`src/rtl/pipe_pkg.sv`:
```
//------------------------------------------------------------------------------
// pipe_pkg
// Shared pipeline types: ID/EX control and data bundles, datapath widths.
// Rev 1.0
//------------------------------------------------------------------------------
`default_nettype none

package pipe_pkg;

   localparam int XLEN       = 32;
   localparam int REG_ADDR_W = 5;

   typedef struct packed {
      logic       valid;
      logic       reg_write;
      logic       mem_write;
      logic       jump;
      logic       branch;
      logic       alu_src;
      logic       is_u_type;
      logic       alu_modifier;
      logic       mem_2_store;
      logic [1:0] result_src;
      logic [2:0] alu_control;
   } id_ex_ctrl_t;

   typedef struct packed {
      logic [XLEN-1:0]       rd1;
      logic [XLEN-1:0]       rd2;
      logic [XLEN-1:0]       imm_ext;
      logic [XLEN-1:0]       pc;
      logic [XLEN-1:0]       pc_plus4;
      logic [REG_ADDR_W-1:0] rs1;
      logic [REG_ADDR_W-1:0] rs2;
      logic [REG_ADDR_W-1:0] rd;
      logic [2:0]            funct3;
   } id_ex_data_t;

   localparam id_ex_ctrl_t ID_EX_CTRL_NOP = '0;

endpackage

`default_nettype wire

```
`src/rtl/id_ex_pipe_reg_if.sv`:
```
//------------------------------------------------------------------------------
// id_ex_pipe_reg_if
// ID-side inputs and EX-side outputs of the ID/EX pipeline register.
// Rev 1.0
//------------------------------------------------------------------------------
`default_nettype none

interface id_ex_pipe_reg_if;
   import pipe_pkg::*;

   logic                  StallE_i, FlushE_i, ValidD_i;
   logic                  RegWriteD_i, MemWriteD_i, JumpD_i, BranchD_i;
   logic                  ALUSrcD_i, Is_U_typeD_i, ALUModifierD_i, mem_2_storeD_i;
   logic [1:0]            ResultSrcD_i;
   logic [2:0]            ALUControlD_i, funct3D_i;
   logic [XLEN-1:0]       RD1D_i, RD2D_i, ImmExtD_i, PCD_i, PCPlus4D_i;
   logic [REG_ADDR_W-1:0] Rs1D_i, Rs2D_i, RdD_i;

   logic                  ValidE_o;
   logic                  RegWriteE_o, MemWriteE_o, JumpE_o, BranchE_o;
   logic                  ALUSrcE_o, Is_U_typeE_o, ALUModifierE_o, mem_2_storeE_o;
   logic [1:0]            ResultSrcE_o;
   logic [2:0]            ALUControlE_o, funct3E_o;
   logic [XLEN-1:0]       RD1E_o, RD2E_o, ImmExtE_o, PCE_o, PCPlus4E_o;
   logic [REG_ADDR_W-1:0] Rs1E_o, Rs2E_o, RdE_o;

   modport master (
      output StallE_i, FlushE_i, ValidD_i,
             RegWriteD_i, MemWriteD_i, JumpD_i, BranchD_i,
             ALUSrcD_i, Is_U_typeD_i, ALUModifierD_i, mem_2_storeD_i,
             ResultSrcD_i, ALUControlD_i, funct3D_i,
             RD1D_i, RD2D_i, ImmExtD_i, PCD_i, PCPlus4D_i,
             Rs1D_i, Rs2D_i, RdD_i,
      input  ValidE_o,
             RegWriteE_o, MemWriteE_o, JumpE_o, BranchE_o,
             ALUSrcE_o, Is_U_typeE_o, ALUModifierE_o, mem_2_storeE_o,
             ResultSrcE_o, ALUControlE_o, funct3E_o,
             RD1E_o, RD2E_o, ImmExtE_o, PCE_o, PCPlus4E_o,
             Rs1E_o, Rs2E_o, RdE_o
   );

   modport slave (
      input  StallE_i, FlushE_i, ValidD_i,
             RegWriteD_i, MemWriteD_i, JumpD_i, BranchD_i,
             ALUSrcD_i, Is_U_typeD_i, ALUModifierD_i, mem_2_storeD_i,
             ResultSrcD_i, ALUControlD_i, funct3D_i,
             RD1D_i, RD2D_i, ImmExtD_i, PCD_i, PCPlus4D_i,
             Rs1D_i, Rs2D_i, RdD_i,
      output ValidE_o,
             RegWriteE_o, MemWriteE_o, JumpE_o, BranchE_o,
             ALUSrcE_o, Is_U_typeE_o, ALUModifierE_o, mem_2_storeE_o,
             ResultSrcE_o, ALUControlE_o, funct3E_o,
             RD1E_o, RD2E_o, ImmExtE_o, PCE_o, PCPlus4E_o,
             Rs1E_o, Rs2E_o, RdE_o
   );

endinterface

`default_nettype wire

```
`src/rtl/pipe_reg_en_clr.sv`:
```
//------------------------------------------------------------------------------
// pipe_reg_en_clr
// Generic register: async active-low reset, synchronous clear over enable.
// Rev 1.0
//------------------------------------------------------------------------------
`default_nettype none

module pipe_reg_en_clr #(
   parameter int WIDTH = 1
) (
   input  logic             clk_i,
   input  logic             rst_ni,
   input  logic             en,
   input  logic             clr,
   input  logic [WIDTH-1:0] d,
   output logic [WIDTH-1:0] q
);

   always_ff @(posedge clk_i or negedge rst_ni) begin
      if (!rst_ni) begin
         q <= '0;
      end else if (clr) begin
         q <= '0;
      end else if (en) begin
         q <= d;
      end
   end

endmodule

`default_nettype wire

```
`src/rtl/id_ex_pipe_reg.sv`:
```
//------------------------------------------------------------------------------
// id_ex_pipe_reg
// ID/EX pipeline register with stall, flush and valid tracking.
// Optional bubble counter enabled by macro ID_EX_BUBBLE_CNT_EN.
// Rev 1.0
//------------------------------------------------------------------------------
`default_nettype none

module id_ex_pipe_reg
   import pipe_pkg::*;
(
   input  logic            clk_i,
   input  logic            rst_ni,
   id_ex_pipe_reg_if.slave bus
`ifdef ID_EX_BUBBLE_CNT_EN
   ,
   output logic [31:0]     BubbleCnt_o
`endif
);

   id_ex_ctrl_t ctrl_d, ctrl_q;
   id_ex_data_t data_d, data_q;
   logic        load_en;

   assign load_en = ~bus.StallE_i;

   // Side-effect bits are gated by ValidD so an empty ID slot can never write or redirect.
   always_comb begin
      ctrl_d              = ID_EX_CTRL_NOP;
      ctrl_d.valid        = bus.ValidD_i;
      ctrl_d.reg_write    = bus.RegWriteD_i    & bus.ValidD_i;
      ctrl_d.mem_write    = bus.MemWriteD_i    & bus.ValidD_i;
      ctrl_d.jump         = bus.JumpD_i        & bus.ValidD_i;
      ctrl_d.branch       = bus.BranchD_i      & bus.ValidD_i;
      ctrl_d.mem_2_store  = bus.mem_2_storeD_i & bus.ValidD_i;
      ctrl_d.alu_src      = bus.ALUSrcD_i;
      ctrl_d.is_u_type    = bus.Is_U_typeD_i;
      ctrl_d.alu_modifier = bus.ALUModifierD_i;
      ctrl_d.result_src   = bus.ResultSrcD_i;
      ctrl_d.alu_control  = bus.ALUControlD_i;
   end

   always_comb begin
      data_d          = '0;
      data_d.rd1      = bus.RD1D_i;
      data_d.rd2      = bus.RD2D_i;
      data_d.imm_ext  = bus.ImmExtD_i;
      data_d.pc       = bus.PCD_i;
      data_d.pc_plus4 = bus.PCPlus4D_i;
      data_d.rs1      = bus.Rs1D_i;
      data_d.rs2      = bus.Rs2D_i;
      data_d.rd       = bus.RdD_i;
      data_d.funct3   = bus.funct3D_i;
   end

   pipe_reg_en_clr #(.WIDTH($bits(id_ex_ctrl_t))) u_ctrl_reg (
      .clk_i  (clk_i),
      .rst_ni (rst_ni),
      .en     (load_en),
      .clr    (bus.FlushE_i),
      .d      (ctrl_d),
      .q      (ctrl_q)
   );

   pipe_reg_en_clr #(.WIDTH($bits(id_ex_data_t))) u_data_reg (
      .clk_i  (clk_i),
      .rst_ni (rst_ni),
      .en     (load_en),
      .clr    (bus.FlushE_i),
      .d      (data_d),
      .q      (data_q)
   );

   assign bus.ValidE_o       = ctrl_q.valid;
   assign bus.RegWriteE_o    = ctrl_q.reg_write;
   assign bus.MemWriteE_o    = ctrl_q.mem_write;
   assign bus.JumpE_o        = ctrl_q.jump;
   assign bus.BranchE_o      = ctrl_q.branch;
   assign bus.ALUSrcE_o      = ctrl_q.alu_src;
   assign bus.Is_U_typeE_o   = ctrl_q.is_u_type;
   assign bus.ALUModifierE_o = ctrl_q.alu_modifier;
   assign bus.mem_2_storeE_o = ctrl_q.mem_2_store;
   assign bus.ResultSrcE_o   = ctrl_q.result_src;
   assign bus.ALUControlE_o  = ctrl_q.alu_control;
   assign bus.RD1E_o         = data_q.rd1;
   assign bus.RD2E_o         = data_q.rd2;
   assign bus.ImmExtE_o      = data_q.imm_ext;
   assign bus.PCE_o          = data_q.pc;
   assign bus.PCPlus4E_o     = data_q.pc_plus4;
   assign bus.Rs1E_o         = data_q.rs1;
   assign bus.Rs2E_o         = data_q.rs2;
   assign bus.RdE_o          = data_q.rd;
   assign bus.funct3E_o      = data_q.funct3;

`ifdef ID_EX_BUBBLE_CNT_EN
   logic [31:0] bubble_cnt;
   logic        bubble_load;

   // A bubble enters EX on a flush, or on a non-stalled load of an empty ID slot.
   assign bubble_load = bus.FlushE_i | (~bus.StallE_i & ~bus.ValidD_i);

   always_ff @(posedge clk_i or negedge rst_ni) begin
      if (!rst_ni) begin
         bubble_cnt <= '0;
      end else if (bubble_load) begin
         bubble_cnt <= bubble_cnt + 32'd1;
      end
   end

   assign BubbleCnt_o = bubble_cnt;
`endif

endmodule

`default_nettype wire

```
`src/flat_wrapper.sv`:
```
// flat-port wrapper written by rule: the top's interface ports become plain ports
module id_ex_pipe_reg_flat import pipe_pkg::*;
  (clk_i, rst_ni, bus_StallE_i, bus_FlushE_i, bus_ValidD_i, bus_RegWriteD_i, bus_MemWriteD_i, bus_JumpD_i, bus_BranchD_i, bus_ALUSrcD_i, bus_Is_U_typeD_i, bus_ALUModifierD_i, bus_mem_2_storeD_i, bus_ResultSrcD_i, bus_ALUControlD_i, bus_funct3D_i, bus_RD1D_i, bus_RD2D_i, bus_ImmExtD_i, bus_PCD_i, bus_PCPlus4D_i, bus_Rs1D_i, bus_Rs2D_i, bus_RdD_i, bus_ValidE_o, bus_RegWriteE_o, bus_MemWriteE_o, bus_JumpE_o, bus_BranchE_o, bus_ALUSrcE_o, bus_Is_U_typeE_o, bus_ALUModifierE_o, bus_mem_2_storeE_o, bus_ResultSrcE_o, bus_ALUControlE_o, bus_funct3E_o, bus_RD1E_o, bus_RD2E_o, bus_ImmExtE_o, bus_PCE_o, bus_PCPlus4E_o, bus_Rs1E_o, bus_Rs2E_o, bus_RdE_o);
  id_ex_pipe_reg_if bus_i ();
  input  logic clk_i;
  input  logic rst_ni;
  input wire logic [$bits(bus_i.StallE_i)-1:0] bus_StallE_i;
  input wire logic [$bits(bus_i.FlushE_i)-1:0] bus_FlushE_i;
  input wire logic [$bits(bus_i.ValidD_i)-1:0] bus_ValidD_i;
  input wire logic [$bits(bus_i.RegWriteD_i)-1:0] bus_RegWriteD_i;
  input wire logic [$bits(bus_i.MemWriteD_i)-1:0] bus_MemWriteD_i;
  input wire logic [$bits(bus_i.JumpD_i)-1:0] bus_JumpD_i;
  input wire logic [$bits(bus_i.BranchD_i)-1:0] bus_BranchD_i;
  input wire logic [$bits(bus_i.ALUSrcD_i)-1:0] bus_ALUSrcD_i;
  input wire logic [$bits(bus_i.Is_U_typeD_i)-1:0] bus_Is_U_typeD_i;
  input wire logic [$bits(bus_i.ALUModifierD_i)-1:0] bus_ALUModifierD_i;
  input wire logic [$bits(bus_i.mem_2_storeD_i)-1:0] bus_mem_2_storeD_i;
  input wire logic [$bits(bus_i.ResultSrcD_i)-1:0] bus_ResultSrcD_i;
  input wire logic [$bits(bus_i.ALUControlD_i)-1:0] bus_ALUControlD_i;
  input wire logic [$bits(bus_i.funct3D_i)-1:0] bus_funct3D_i;
  input wire logic [$bits(bus_i.RD1D_i)-1:0] bus_RD1D_i;
  input wire logic [$bits(bus_i.RD2D_i)-1:0] bus_RD2D_i;
  input wire logic [$bits(bus_i.ImmExtD_i)-1:0] bus_ImmExtD_i;
  input wire logic [$bits(bus_i.PCD_i)-1:0] bus_PCD_i;
  input wire logic [$bits(bus_i.PCPlus4D_i)-1:0] bus_PCPlus4D_i;
  input wire logic [$bits(bus_i.Rs1D_i)-1:0] bus_Rs1D_i;
  input wire logic [$bits(bus_i.Rs2D_i)-1:0] bus_Rs2D_i;
  input wire logic [$bits(bus_i.RdD_i)-1:0] bus_RdD_i;
  output wire logic [$bits(bus_i.ValidE_o)-1:0] bus_ValidE_o;
  output wire logic [$bits(bus_i.RegWriteE_o)-1:0] bus_RegWriteE_o;
  output wire logic [$bits(bus_i.MemWriteE_o)-1:0] bus_MemWriteE_o;
  output wire logic [$bits(bus_i.JumpE_o)-1:0] bus_JumpE_o;
  output wire logic [$bits(bus_i.BranchE_o)-1:0] bus_BranchE_o;
  output wire logic [$bits(bus_i.ALUSrcE_o)-1:0] bus_ALUSrcE_o;
  output wire logic [$bits(bus_i.Is_U_typeE_o)-1:0] bus_Is_U_typeE_o;
  output wire logic [$bits(bus_i.ALUModifierE_o)-1:0] bus_ALUModifierE_o;
  output wire logic [$bits(bus_i.mem_2_storeE_o)-1:0] bus_mem_2_storeE_o;
  output wire logic [$bits(bus_i.ResultSrcE_o)-1:0] bus_ResultSrcE_o;
  output wire logic [$bits(bus_i.ALUControlE_o)-1:0] bus_ALUControlE_o;
  output wire logic [$bits(bus_i.funct3E_o)-1:0] bus_funct3E_o;
  output wire logic [$bits(bus_i.RD1E_o)-1:0] bus_RD1E_o;
  output wire logic [$bits(bus_i.RD2E_o)-1:0] bus_RD2E_o;
  output wire logic [$bits(bus_i.ImmExtE_o)-1:0] bus_ImmExtE_o;
  output wire logic [$bits(bus_i.PCE_o)-1:0] bus_PCE_o;
  output wire logic [$bits(bus_i.PCPlus4E_o)-1:0] bus_PCPlus4E_o;
  output wire logic [$bits(bus_i.Rs1E_o)-1:0] bus_Rs1E_o;
  output wire logic [$bits(bus_i.Rs2E_o)-1:0] bus_Rs2E_o;
  output wire logic [$bits(bus_i.RdE_o)-1:0] bus_RdE_o;
  assign bus_i.StallE_i = bus_StallE_i;
  assign bus_i.FlushE_i = bus_FlushE_i;
  assign bus_i.ValidD_i = bus_ValidD_i;
  assign bus_i.RegWriteD_i = bus_RegWriteD_i;
  assign bus_i.MemWriteD_i = bus_MemWriteD_i;
  assign bus_i.JumpD_i = bus_JumpD_i;
  assign bus_i.BranchD_i = bus_BranchD_i;
  assign bus_i.ALUSrcD_i = bus_ALUSrcD_i;
  assign bus_i.Is_U_typeD_i = bus_Is_U_typeD_i;
  assign bus_i.ALUModifierD_i = bus_ALUModifierD_i;
  assign bus_i.mem_2_storeD_i = bus_mem_2_storeD_i;
  assign bus_i.ResultSrcD_i = bus_ResultSrcD_i;
  assign bus_i.ALUControlD_i = bus_ALUControlD_i;
  assign bus_i.funct3D_i = bus_funct3D_i;
  assign bus_i.RD1D_i = bus_RD1D_i;
  assign bus_i.RD2D_i = bus_RD2D_i;
  assign bus_i.ImmExtD_i = bus_ImmExtD_i;
  assign bus_i.PCD_i = bus_PCD_i;
  assign bus_i.PCPlus4D_i = bus_PCPlus4D_i;
  assign bus_i.Rs1D_i = bus_Rs1D_i;
  assign bus_i.Rs2D_i = bus_Rs2D_i;
  assign bus_i.RdD_i = bus_RdD_i;
  assign bus_ValidE_o = bus_i.ValidE_o;
  assign bus_RegWriteE_o = bus_i.RegWriteE_o;
  assign bus_MemWriteE_o = bus_i.MemWriteE_o;
  assign bus_JumpE_o = bus_i.JumpE_o;
  assign bus_BranchE_o = bus_i.BranchE_o;
  assign bus_ALUSrcE_o = bus_i.ALUSrcE_o;
  assign bus_Is_U_typeE_o = bus_i.Is_U_typeE_o;
  assign bus_ALUModifierE_o = bus_i.ALUModifierE_o;
  assign bus_mem_2_storeE_o = bus_i.mem_2_storeE_o;
  assign bus_ResultSrcE_o = bus_i.ResultSrcE_o;
  assign bus_ALUControlE_o = bus_i.ALUControlE_o;
  assign bus_funct3E_o = bus_i.funct3E_o;
  assign bus_RD1E_o = bus_i.RD1E_o;
  assign bus_RD2E_o = bus_i.RD2E_o;
  assign bus_ImmExtE_o = bus_i.ImmExtE_o;
  assign bus_PCE_o = bus_i.PCE_o;
  assign bus_PCPlus4E_o = bus_i.PCPlus4E_o;
  assign bus_Rs1E_o = bus_i.Rs1E_o;
  assign bus_Rs2E_o = bus_i.Rs2E_o;
  assign bus_RdE_o = bus_i.RdE_o;
  id_ex_pipe_reg u_core (.clk_i(clk_i), .rst_ni(rst_ni), .bus(bus_i));
endmodule
```
`config.mk`:
```
export PLATFORM = asap7
export DESIGN_NAME = id_ex_pipe_reg_flat
export DESIGN_NICKNAME = d
export VERILOG_FILES = /design/src/rtl/pipe_pkg.sv /design/src/rtl/id_ex_pipe_reg_if.sv /design/src/rtl/pipe_reg_en_clr.sv /design/src/rtl/id_ex_pipe_reg.sv /design/src/flat_wrapper.sv
export SDC_FILE = /design/constraint.sdc
export NUM_CORES = 1
export LEC_CHECK = 0
export ABC_AREA = 1
export BUFFER_PORTS_ARGS = -buffer_cell BUFx2_ASAP7_75t_R
export CAP_MARGIN = 20
export CORE_ASPECT_RATIO = 0.75
export CORE_MARGIN = 1
export CORE_UTILIZATION = 45
export CORNER = WC
export DETAILED_ROUTE_END_ITERATION = 16
export HOLD_SLACK_MARGIN = 15.0
export PLACE_DENSITY = 0.84
export SLEW_MARGIN = 20
export SYNTH_ARGS = -nofsm -noshare
export SYNTH_HDL_FRONTEND = slang
export SYNTH_SLANG_ARGS = --single-unit
```
`constraint.sdc`:
```
# times in ps, capacitances in fF
create_clock -name clk_i -period 230 [get_ports clk_i]
set_input_delay 23 -clock clk_i [delete_from_list [all_inputs] [get_ports clk_i]]
set_output_delay 23 -clock clk_i [all_outputs]
set_load 1 [all_outputs]
```
; Word level (Yosys, flattened, before mapping)
; Index checks and enable logic that the tools add are counted.
[totals]
in_bits = 196
word_cells = 12
register_bits = 192
[op_classes]
n_bitwise = 5
muxes = 4
eq_ne = 1
[ops]
columns = operator, count
row1 = 2-to-1 mux 178 bit, 2
row2 = 2-to-1 mux 14 bit, 2
row3 = bitwise AND 1 bit, 5
row4 = "inequality test 2 x 1 -> 1 bit, second input constant", 1

; Logic depth before layout (Yosys ltp)
; Gate-level depths: netlist of run 1.
[logic_depth]
ltp_word = 3
depth_mapped = 6
depth_no_buf = 3

; Cells and area by module
; Synthesis of run 1 repeated with hierarchy kept, for this count alone.
[unflattened]
hier_cells = 1034
hier_area_um2 = 148.424
[by_module_without_submodules]
columns = module, n_inst, area_each_um2, cells_per_inst, seq_area_each_um2
row1 = pipe_reg_en_clr (u_core.u_data_reg), 1, 136.119, 951, 67.476
row2 = pipe_reg_en_clr (u_core.u_ctrl_reg), 1, 11.824, 77, 5.307
row3 = id_ex_pipe_reg, 1, 0.481, 6, 0.000

; Worst setup path after synthesis of run 1
; No wires, ideal clock.
[synth_timing]
path_type = input to register
startpoint = input bus_StallE_i
endpoint = register u_core.u_data_reg.q[100]
t_arrival_ps = 186.7
path_slack_ps = 3.8
stages = 6
required_time_ps = 190.4
setup_time_ps = 39.6
path_cell_list = BUFx6f -> INVx2 -> NAND2x2 -> BUFx6f -> BUFx6f -> OAI22x1
[synth_between]
elab_chain_len = 1
[synth_rtl]
columns = item, line
row1 = from (decl), flat_wrapper.sv:7  ; input wire logic [$bits(bus_i.StallE_i)-1:0] bus_StallE_i;
row2 = inequality test 2 x 1 -> 1 bit (no source line), n/a
row3 = to (signal assigned), pipe_reg_en_clr.sv:21  ; q <= '0;
row4 = to (signal assigned), pipe_reg_en_clr.sv:23  ; q <= '0;
row5 = to (signal assigned), pipe_reg_en_clr.sv:25  ; q <= d;
row6 = to (decl), pipe_reg_en_clr.sv:16  ; output logic [WIDTH-1:0] q
; Every way passes these cells.
; A chain may end at the register's enable or synchronous reset.

; Final worst setup path of run 1
[layout_timing]
startpoint = register u_core.u_data_reg.q[161]
endpoint = output bus_RD1E_o[15]
[layout_rtl]
columns = item, line
row1 = to (decl), flat_wrapper.sv:41  ; output wire logic [$bits(bus_i.RD1E_o)-1:0] bus_RD1E_o;
; No word-level cell between the ends.

==> reports/metrics.yaml, run 1 <==
status: "finished, violations left"
violations: "negative hold slack, negative setup slack"
cts_sinks: 192
synth_compound_area_share_pct: 22.4
fmax_mhz: 3060
wl_per_cell_um: 2.65
critPathBufInv: 2
postSynthCellCount: 820
drtIter0Drc: 388
overflow: 0
worstPathRequired_ps: 207
critical_path_arrival_ps: 304
wl_m2_um: 1640
start_util_pct: 46.2
r2r-end: "u_core.u_data_reg.q[40]"
viasPerCell: 6.59
hpwlAfterDp_um: 2490
placedCellCount: 1515
routed_wl_um: 6800
synth_comb_area_leader: "compound AO/OA/AOI/OAI gates"
htreeDepth: 4
setup_viol: 295
vias: 16938
worstSkewPairLatency_ps: 129
grt_pass1_vias: 12776
stdcell_count: 2571
hold_viol: 12
fin_worst_skew_ps: 0
rsz0062_at_grt: "true"
routed-wl-m4_um: 1270
setup_tns_ps: -16017
synth_seq_area_share_pct: 58.7
fin_nets: 2651
hp-class: "in -> reg"
worstMarginPinSlew_ps: 127
ir_worst_vdd_v: 0.00501
cts_tree: "built"
slew_headroom_pct: 60.3
core_um2: 268
drt.antenna.violating_nets: 0
power_mw: 1.83
pin_count: 388
reg2reg_from: "u_core.u_data_reg.q[40]"
min_from: "bus_PCD_i[3]"
root_buffer: "BUFx4"
layout-drive-gt1-share_pct: 61.0
grt_pass1_wl_um: 6800
syn_avg_cell_area_um2: 0.151
grt_max_degree: 48
maxCapViolCount: 0
hold_end: "u_core.u_data_reg.q[53]"
hold-worst-slack_ps: -4.58
synthAdderAreaFrac_pct: 0
r2r_slack_ps: -30
syn_to_final_growth_pct: 101
crit_family: "flip-flops"
numPortBuffers: 387
dr.pass1.iters: 6
synth_seq_cells: 192
cp-start-kind: "register"
timing.final.ws_setup_ps: -96.9
final_common_cell: "BUFx2"
dieWidth_um: 21.2
dieHeight_um: 16.4
netlist_area_um2: 124
fin_crit_sh_pct: 142
crit_chain: "INVx1, BUFx3"
crit_fanout: 2
ctsLongestPathBuffers: 2
layout_common_cells: "1167 x BUFx2, 378 x INVx1, 251 x BUFx3"
grt_use_total_pct: 15.7
diodes: 0
r2r_cells: 4
final.min_clock_period_ps: 327
drc: 0
place_congestion: 0.594
yosys.area_share.simple_pct: 1.02
path_clk_slew_ps: 30
ys_types: 14
leakage_nw: 3030
synth-xor-area-share_pct: 0
cp_slowest_cell: "DFFASRHQNx1"
max_stage_delay_ps: 110
std_cell_rows: 52
route.m3.wl_um: 3400
p_per_area_nw_per_um2: 7340
critPathKind: "reg -> out"
min_path_cells: 6
slew_violations: 0
fp.dieArea_um2: 347
numCtsBuffers: 17
critPathCaptureType: "primary output"
yosysWarnings: 1
metal layers:
layer  GRT usage (%)  share of wire [%]
M2              29.2                 24
M4              7.47                 19
M3              34.6                 50
M5              5.42                7.2
M7                 0                  0
M6                 0              0.059
tightest hold or removal path, stage by stage:
cell and delay (ps):
BUFx2 24, BUFx2 27, BUFx2 27, INVx1 11, BUFx2 25, OAI22x1 12
cells in the mapped netlist:
master	count	area (µm²)
NAND3x1	5	0.802
BUFx6f	30	4.37
NOR2x1	1	0.0875
BUFx4f	2	0.233
BUFx2	9	0.656
DFFASRHQNx1	192	72.8
OAI22x1	186	27.1
NAND2x2	2	0.292
INVx4	1	0.0875
NAND2x1	1	0.0875
OAI21x1	6	0.700
INVx1	383	16.8
INVx2	1	0.0583
TIEHIx1	1	0.0437
power breakdown:
group	switching (mW)	internal, mW
sequential	0.0350	0.560
clock	0.300	0.319
combinational	0.282	0.333
cells by family (layout without fill, tap and decap cells):
| kind of cell | after synthesis | in the layout |
|---|---|---|
| flip-flops | 192 | 192 |
| buffers and inverters | 426 | 1882 |
| AO/OA/AOI/OAI | 192 | 192 |
| AND/OR/NAND/NOR | 9 | 9 |
| other | 1 | 192 |
worst max path at each step:
stage | from | end | slack [ps] | cells after the start
2_1_floorplan | bus_StallE_i | u_core.u_data_reg.q[100] | 4 | 6
3_3_place_gp | bus_FlushE_i | u_core.u_data_reg.q[151] | -32 | 5
3_5_place_dp | bus_FlushE_i | u_core.u_data_reg.q[168] | -36 | 5
4_1_cts | u_core.u_data_reg.q[100] | bus_ImmExtE_o[18] | -85 | 2
5_1_grt | u_core.u_data_reg.q[161] | bus_RD1E_o[15] | -109 | 2
6_report | u_core.u_data_reg.q[161] | bus_RD1E_o[15] | -97 | 2
flip-flops by register name (all words and copies together), names as in the netlist:
| register | cells |
|---|---|
| u_core.u_data_reg.q | 178 |
| u_core.u_ctrl_reg.q | 14 |
through the flow:
stage          hold slack, ps  cell area, µm²  worst slack, ps  utilization, %
2_1_floorplan           -5.25             132             3.77               -
3_3_place_gp             43.7             165            -31.6            61.4
3_5_place_dp             43.1             165            -36.2            61.4
4_1_cts                 -81.8             210            -84.7            78.2
5_1_grt                 -12.1             250             -109            93.0
6_report                -4.58             250            -96.9            93.0
what timing repair did:
| action | 4_1_cts | 5_1_grt |
|---|---|---|
| pin swaps | 0 | 7 |
| endpoints found under the hold margin | 384 | 129 |
| endpoints found under the setup margin | 192 | 197 |
| setup buffers | 165 | 91 |
| hold buffers | 343 | 429 |
area by class of cell:
type	instances	area, µm²
fill	622	18.8
multi-input combinational	201	29.1
clock inverter	6	0.569
sequential	192	72.8
inverter	385	17.0
timing repair buffer	1466	114
tie	192	8.40
tap	104	3.03
clock buffer	25	4.45
No activity file was read; power rests on OpenSTA's default activity.
==> run 2: changes to the inputs <==
- ABC_CLOCK_PERIOD_IN_PS: default -> 330
- clock period: 230 -> 330 ps (I/O delays scaled with it)
==> run 2 against run 1 <==
The run still ends with negative hold slack, negative setup slack unresolved. Utilization shrank 7.8 points. Clock skew is the same. Cell area shrank 8.4%. Sequential cell count is the same. Global-route usage shrank 2.2 points. Critical endpoint is now bus_Rs1E_o[3]. Non-clock buffer count shrank 216.
==> reports/metrics.yaml, run 2 (synthesized netlist as in run 1, its figures left out) <==
fp.dieArea_um2: 347
numCtsBuffers: 17
start_util_pct: 46.2
routed_wl_um: 5540
dr.pass1.iters: 4
max_stage_delay_ps: 111
viasPerCell: 6.27
overflow: 0
grt_pass1_wl_um: 5860
wl_per_cell_um: 2.35
root_buffer: "BUFx4"
violations: "negative hold slack, negative setup slack"
p_per_area_nw_per_um2: 5320
ctsLongestPathBuffers: 2
core_um2: 268
regMostFlops: "u_core.u_data_reg.q"
fmax_mhz: 2890
timing.final.ws_setup_ps: -15.6
hold-worst-slack_ps: -67.5
htreeDepth: 4
drc: 0
syn_to_final_growth_pct: 84.4
stdcell_count: 2356
fin_crit_sh_pct: 105
worstPathRequired_ps: 297
cp-start-kind: "register"
dieHeight_um: 16.4
cts_tree: "built"
layout_common_cells: "1200 x BUFx2, 381 x INVx1, 192 x DFFASRHQNx1, 192 x TIEHIx1, 186 x OAI22x1"
status: "finished, violations left"
setup_tns_ps: -23.3
final_common_cell: "BUFx2"
grt_use_total_pct: 13.4
grt_max_degree: 67
rsz0062_at_grt: "true"
crit_chain: "INVx1, BUFx3"
postLayoutCellArea_um2: 229
largest_reg_flops: 178
slew_headroom_pct: 29.5
std_cell_rows: 52
worstSkewPairLatency_ps: 129
final.min_clock_period_ps: 346
worstMarginPinSlew_ps: 226
vias: 14764
drtIter0Drc: 362
slew_violations: 0
layout-drive-gt1-share_pct: 57.2
cts_sinks: 192
route.m3.wl_um: 2880
critPathKind: "reg -> out"
drt.antenna.violating_nets: 0
setup_viol: 6
utilization_pct: 85.2
hold_viol: 22
critPathCaptureType: "primary output"
ir_worst_vdd_v: 0.00291
hpwlAfterDp_um: 2450
path_clk_slew_ps: 29
diodes: 0
numPortBuffers: 387
crit_fanout: 2
grt_pass1_vias: 11215
pin_count: 388
hp-class: "in -> reg"
maxCapViolCount: 0
fillers: 699
wl_m2_um: 1370
place_congestion: 0.595
leakage_nw: 2570
dieWidth_um: 21.2
fin_nets: 2435
critical_path_arrival_ps: 313
reg_top3: "u_core.u_data_reg.q x178, u_core.u_ctrl_reg.q x14"
cp_slowest_cell: "DFFASRHQNx1"
routed-wl-m4_um: 977
dpl_cell_area_um2: 163
fin_worst_skew_ps: 0
placedCellCount: 1504
[run 2: cell type report]
cell class | instances | area, µm² | area share [%]
repair buffers | 1250 | 93.0 | 40.7
flip-flops and latches | 192 | 72.8 | 31.8
clock inverters | 8 | 1.01 | 0.440
tie cells | 192 | 8.40 | 3.67
inverters | 385 | 16.9 | 7.40
multi-input cells | 201 | 29.1 | 12.7
clock buffers | 24 | 4.51 | 1.97
well taps | 104 | 3.03 | 1.33
[run 2: path summary, 6_finish.rpt]
| kind | from | to | slack (ps) | cells past startpoint |
|---|---|---|---|---|
| worst max-delay path | u_core.u_data_reg.q[16] | bus_Rs1E_o[3] | -16 | 2 |
| worst min-delay path | bus_RD1D_i[30] | u_core.u_data_reg.q[176] | -68 | 3 |
| worst max register to register | u_core.u_data_reg.q[16] | u_core.u_data_reg.q[16] | 94 | 3 |
| worst min register to register | u_core.u_data_reg.q[176] | u_core.u_data_reg.q[176] | 81 | 1 |
| min in group asynchronous | rst_ni | u_core.u_data_reg.q[19] | 31 | 6 |
| max in group asynchronous | rst_ni | u_core.u_data_reg.q[135] | 181 | 7 |
[run 2: where the power goes]
part	switching [mW]	internal [mW]	leakage, nW	total (mW)
clock network	0.213	0.231	105	0.444
registers	0.0245	0.391	389	0.415
logic	0.169	0.186	2080	0.357
[run 2: stage by stage]
step | hold WS [ps] | power, mW | setup slack (ps)
3_5_place_dp | 59.8 | 0.621 | 31.5
3_3_place_gp | 60.1 | 0.618 | 38.1
6_report | -67.5 | 1.22 | -15.6
4_1_cts | -72.4 | 1.10 | 2.26
5_1_grt | -74.4 | 1.24 | -17.9
2_1_floorplan | 4.75 | 0.530 | 93.8
[run 2: what timing repair did]
| action | in CTS | in global routing |
|---|---|---|
| endpoints found under the setup margin | 1 | 124 |
| hold endpoints to repair | 361 | 117 |
| hold buffers | 310 | 396 |
| setup buffers | 1 | 113 |
[run 2: per-layer routing]
layer,track usage [%],part of all wire [%],up-vias
M6,0,0,0
M1,-,-,5073
M7,0,0,-
M2,26.4,25,7479
M3,28.1,52,1885
M4,6.89,18,325
M5,4.65,5.6,2
[run 2: critical path, delay by kind of cell, from the launching register on]
family,cells,cell delay [ps]
flip-flops,1,111
buffers and inverters,2,71
==> run 3: changes to the inputs <==
- BUFFER_PORTS_ARGS: -buffer_cell BUFx2_ASAP7_75t_R -> -buffer_cell BUFx3_ASAP7_75t_R
==> run 3 against run 2 <==
The flow still finishes with violations (negative hold slack, negative setup slack). Routed wire length up 0.22%. Sequential share of layout area down 0.39 points. Cell count down 1.6%. Total power up 1.5%. Global-route usage up 0.19 points. Maximum frequency up 2.9%. Register-to-register slack worse by 5 ps. Clock power about the same. Critical path type unchanged.
==> reports/metrics.yaml, run 3 (synthesized netlist as in run 1, its figures left out) <==
busiest_layer: "M3"
reg2reg_from: "u_core.u_data_reg.q[28]"
path_clk_slew_ps: 29
crit_chain: "INVx1, BUFx3"
ir_worst_vdd_v: 0.00298
startpoint: "u_core.u_data_reg.q[29]"
utilization_pct: 86.3
worstPathRequired_ps: 297
fmax_mhz: 2980
place_congestion: 0.586
routed_wl_um: 5550
drt.antenna.violating_nets: 0
grt_pass1_vias: 11069
min_path_cells: 3
clkPwrFrac_pct: 36.2
min_from: "bus_RD1D_i[21]"
regMostFlops: "u_core.u_data_reg.q"
p_int_mw: 0.812
final_common_cell: "BUFx2"
p_seq_share_pct: 33.7
p_sw_share_pct: 34.1
hp-class: "in -> reg"
numPortBuffers: 387
crit_fanout: 2
fin_nets: 2398
leakage_nw: 2750
power_switching_mw: 0.421
fillers: 755
reg_top3: "u_core.u_data_reg.q x178, u_core.u_ctrl_reg.q x14"
maxCapViolCount: 0
hpwlAfterDp_um: 2480
grt_pass1_wl_um: 5920
hold_end: "u_core.u_data_reg.q[167]"
layout_common_cells: "799 x BUFx2, 396 x BUFx3, 380 x INVx1"
cp_slowest_cell: "DFFASRHQNx1"
numCtsBuffers: 17
rsz0062_at_grt: "true"
dieWidth_um: 21.2
fp.dieArea_um2: 347
critPathBufInv: 2
use_m3_pct: 28.2
root_buffer: "BUFx4"
grt_use_m2_pct: 27.9
ctsLongestPathBuffers: 2
r2r-end: "u_core.u_data_reg.q[28]"
htreeDepth: 4
core_um2: 268
status: "finished, violations left"
timing.final.ws_setup_ps: -5.77
grt_max_degree: 52
fin_worst_skew_ps: 0
dr.pass1.iters: 4
fin_crit_sh_pct: 102
hold_viol: 24
drc: 0
p_per_area_nw_per_um2: 5330
setup_tns_ps: -40.8
violations: "negative hold slack, negative setup slack"
slew_violations: 0
largest_reg_flops: 178
worstMarginPinSlew_ps: 189
vias: 14846
critPathCaptureType: "primary output"
std_cell_rows: 52
setup_viol: 14
critical_path_arrival_ps: 303
critPathKind: "reg -> out"
pin_count: 388
pwr-share-comb_pct: 30.1
syn_to_final_growth_pct: 86.7
slew_headroom_pct: 41.0
worstSkewPairLatency_ps: 130
overflow: 0
cts_tree: "built"
start_util_pct: 46.2
final.min_clock_period_ps: 336
dpl_cell_area_um2: 168
r2r_cells: 3
crit_family: "flip-flops"
drtIter0Drc: 249
cp-start-kind: "register"
pre_cts_ws_ps: 27.2
grt_use_total_pct: 13.6
diodes: 0
grtUsagem4_pct: 6.20
viasPerCell: 6.40
wl_per_cell_um: 2.39
r2r_slack_ps: 89
layout-drive-gt1-share_pct: 56.5
dieHeight_um: 16.4
max_stage_delay_ps: 108
postLayoutCellArea_um2: 232
cts_sinks: 192
hold-worst-slack_ps: -70.2
run 3: cell count changes in the layout (fill, tap and decap cells not counted), sizes merged:
cell and change:
BUF -40, CKINVDC +2, INV +1
run 3: what timing repair did:
item	in CTS	in global routing
hold endpoints to repair	384	123
setup buffers	0	95
setup endpoints to repair	0	99
hold buffers	308	388
run 3: cell type report:
class	count	area (µm²)	area share [%]
inverter	385	16.9	7.32
timing repair buffer	1213	95.5	41.2
clock buffer	21	4.13	1.78
clock inverter	11	1.76	0.762
tap	104	3.03	1.31
tie	192	8.40	3.63
multi-input combinational	201	29.1	12.6
sequential	192	72.8	31.4
run 3: metal layers:
metal	share of wire (%)	wire, µm
M7	0	0
M6	0	0
M2	26	1430
M3	52	2870
M5	4.7	263
M4	18	977
run 3: power by group through the flow:
stage | combinational, mW | clock [mW] | sequential [mW]
floorplan | 0.109 | 0 | 0.421
global placement | 0.214 | 0 | 0.424
detailed placement | 0.217 | 0 | 0.425
CTS | 0.266 | 0.432 | 0.417
global route | 0.383 | 0.456 | 0.417
finish | 0.372 | 0.447 | 0.416
run 3: worst max path at each step:
stage	endpoint	slack, ps	cells past startpoint
floorplan	u_core.u_data_reg.q[100]	94	6
global placement	u_core.u_data_reg.q[94]	32	5
detailed placement	u_core.u_data_reg.q[128]	27	5
CTS	bus_PCPlus4E_o[10]	1	2
global route	bus_PCPlus4E_o[30]	-19	2
finish	bus_PCPlus4E_o[11]	-6	2
run 3: metrics by stage:
stage / total power [mW] / instances / hold slack (ps)
after global placement: 0.638 / 1496 / 55.8
after detailed placement: 0.642 / 1496 / 56.2
after CTS: 1.11 / 1836 / -76.1
after global routing: 1.26 / 2319 / -76.1
final: 1.24 / 2319 / -70.2
after floorplan: 0.530 / 1011 / 4.75
run 3: worst min-delay path: cells and delay by family:
kind                   cells  cell delay (ps)
AO/OA/AOI/OAI              1               14
buffers and inverters      2               36
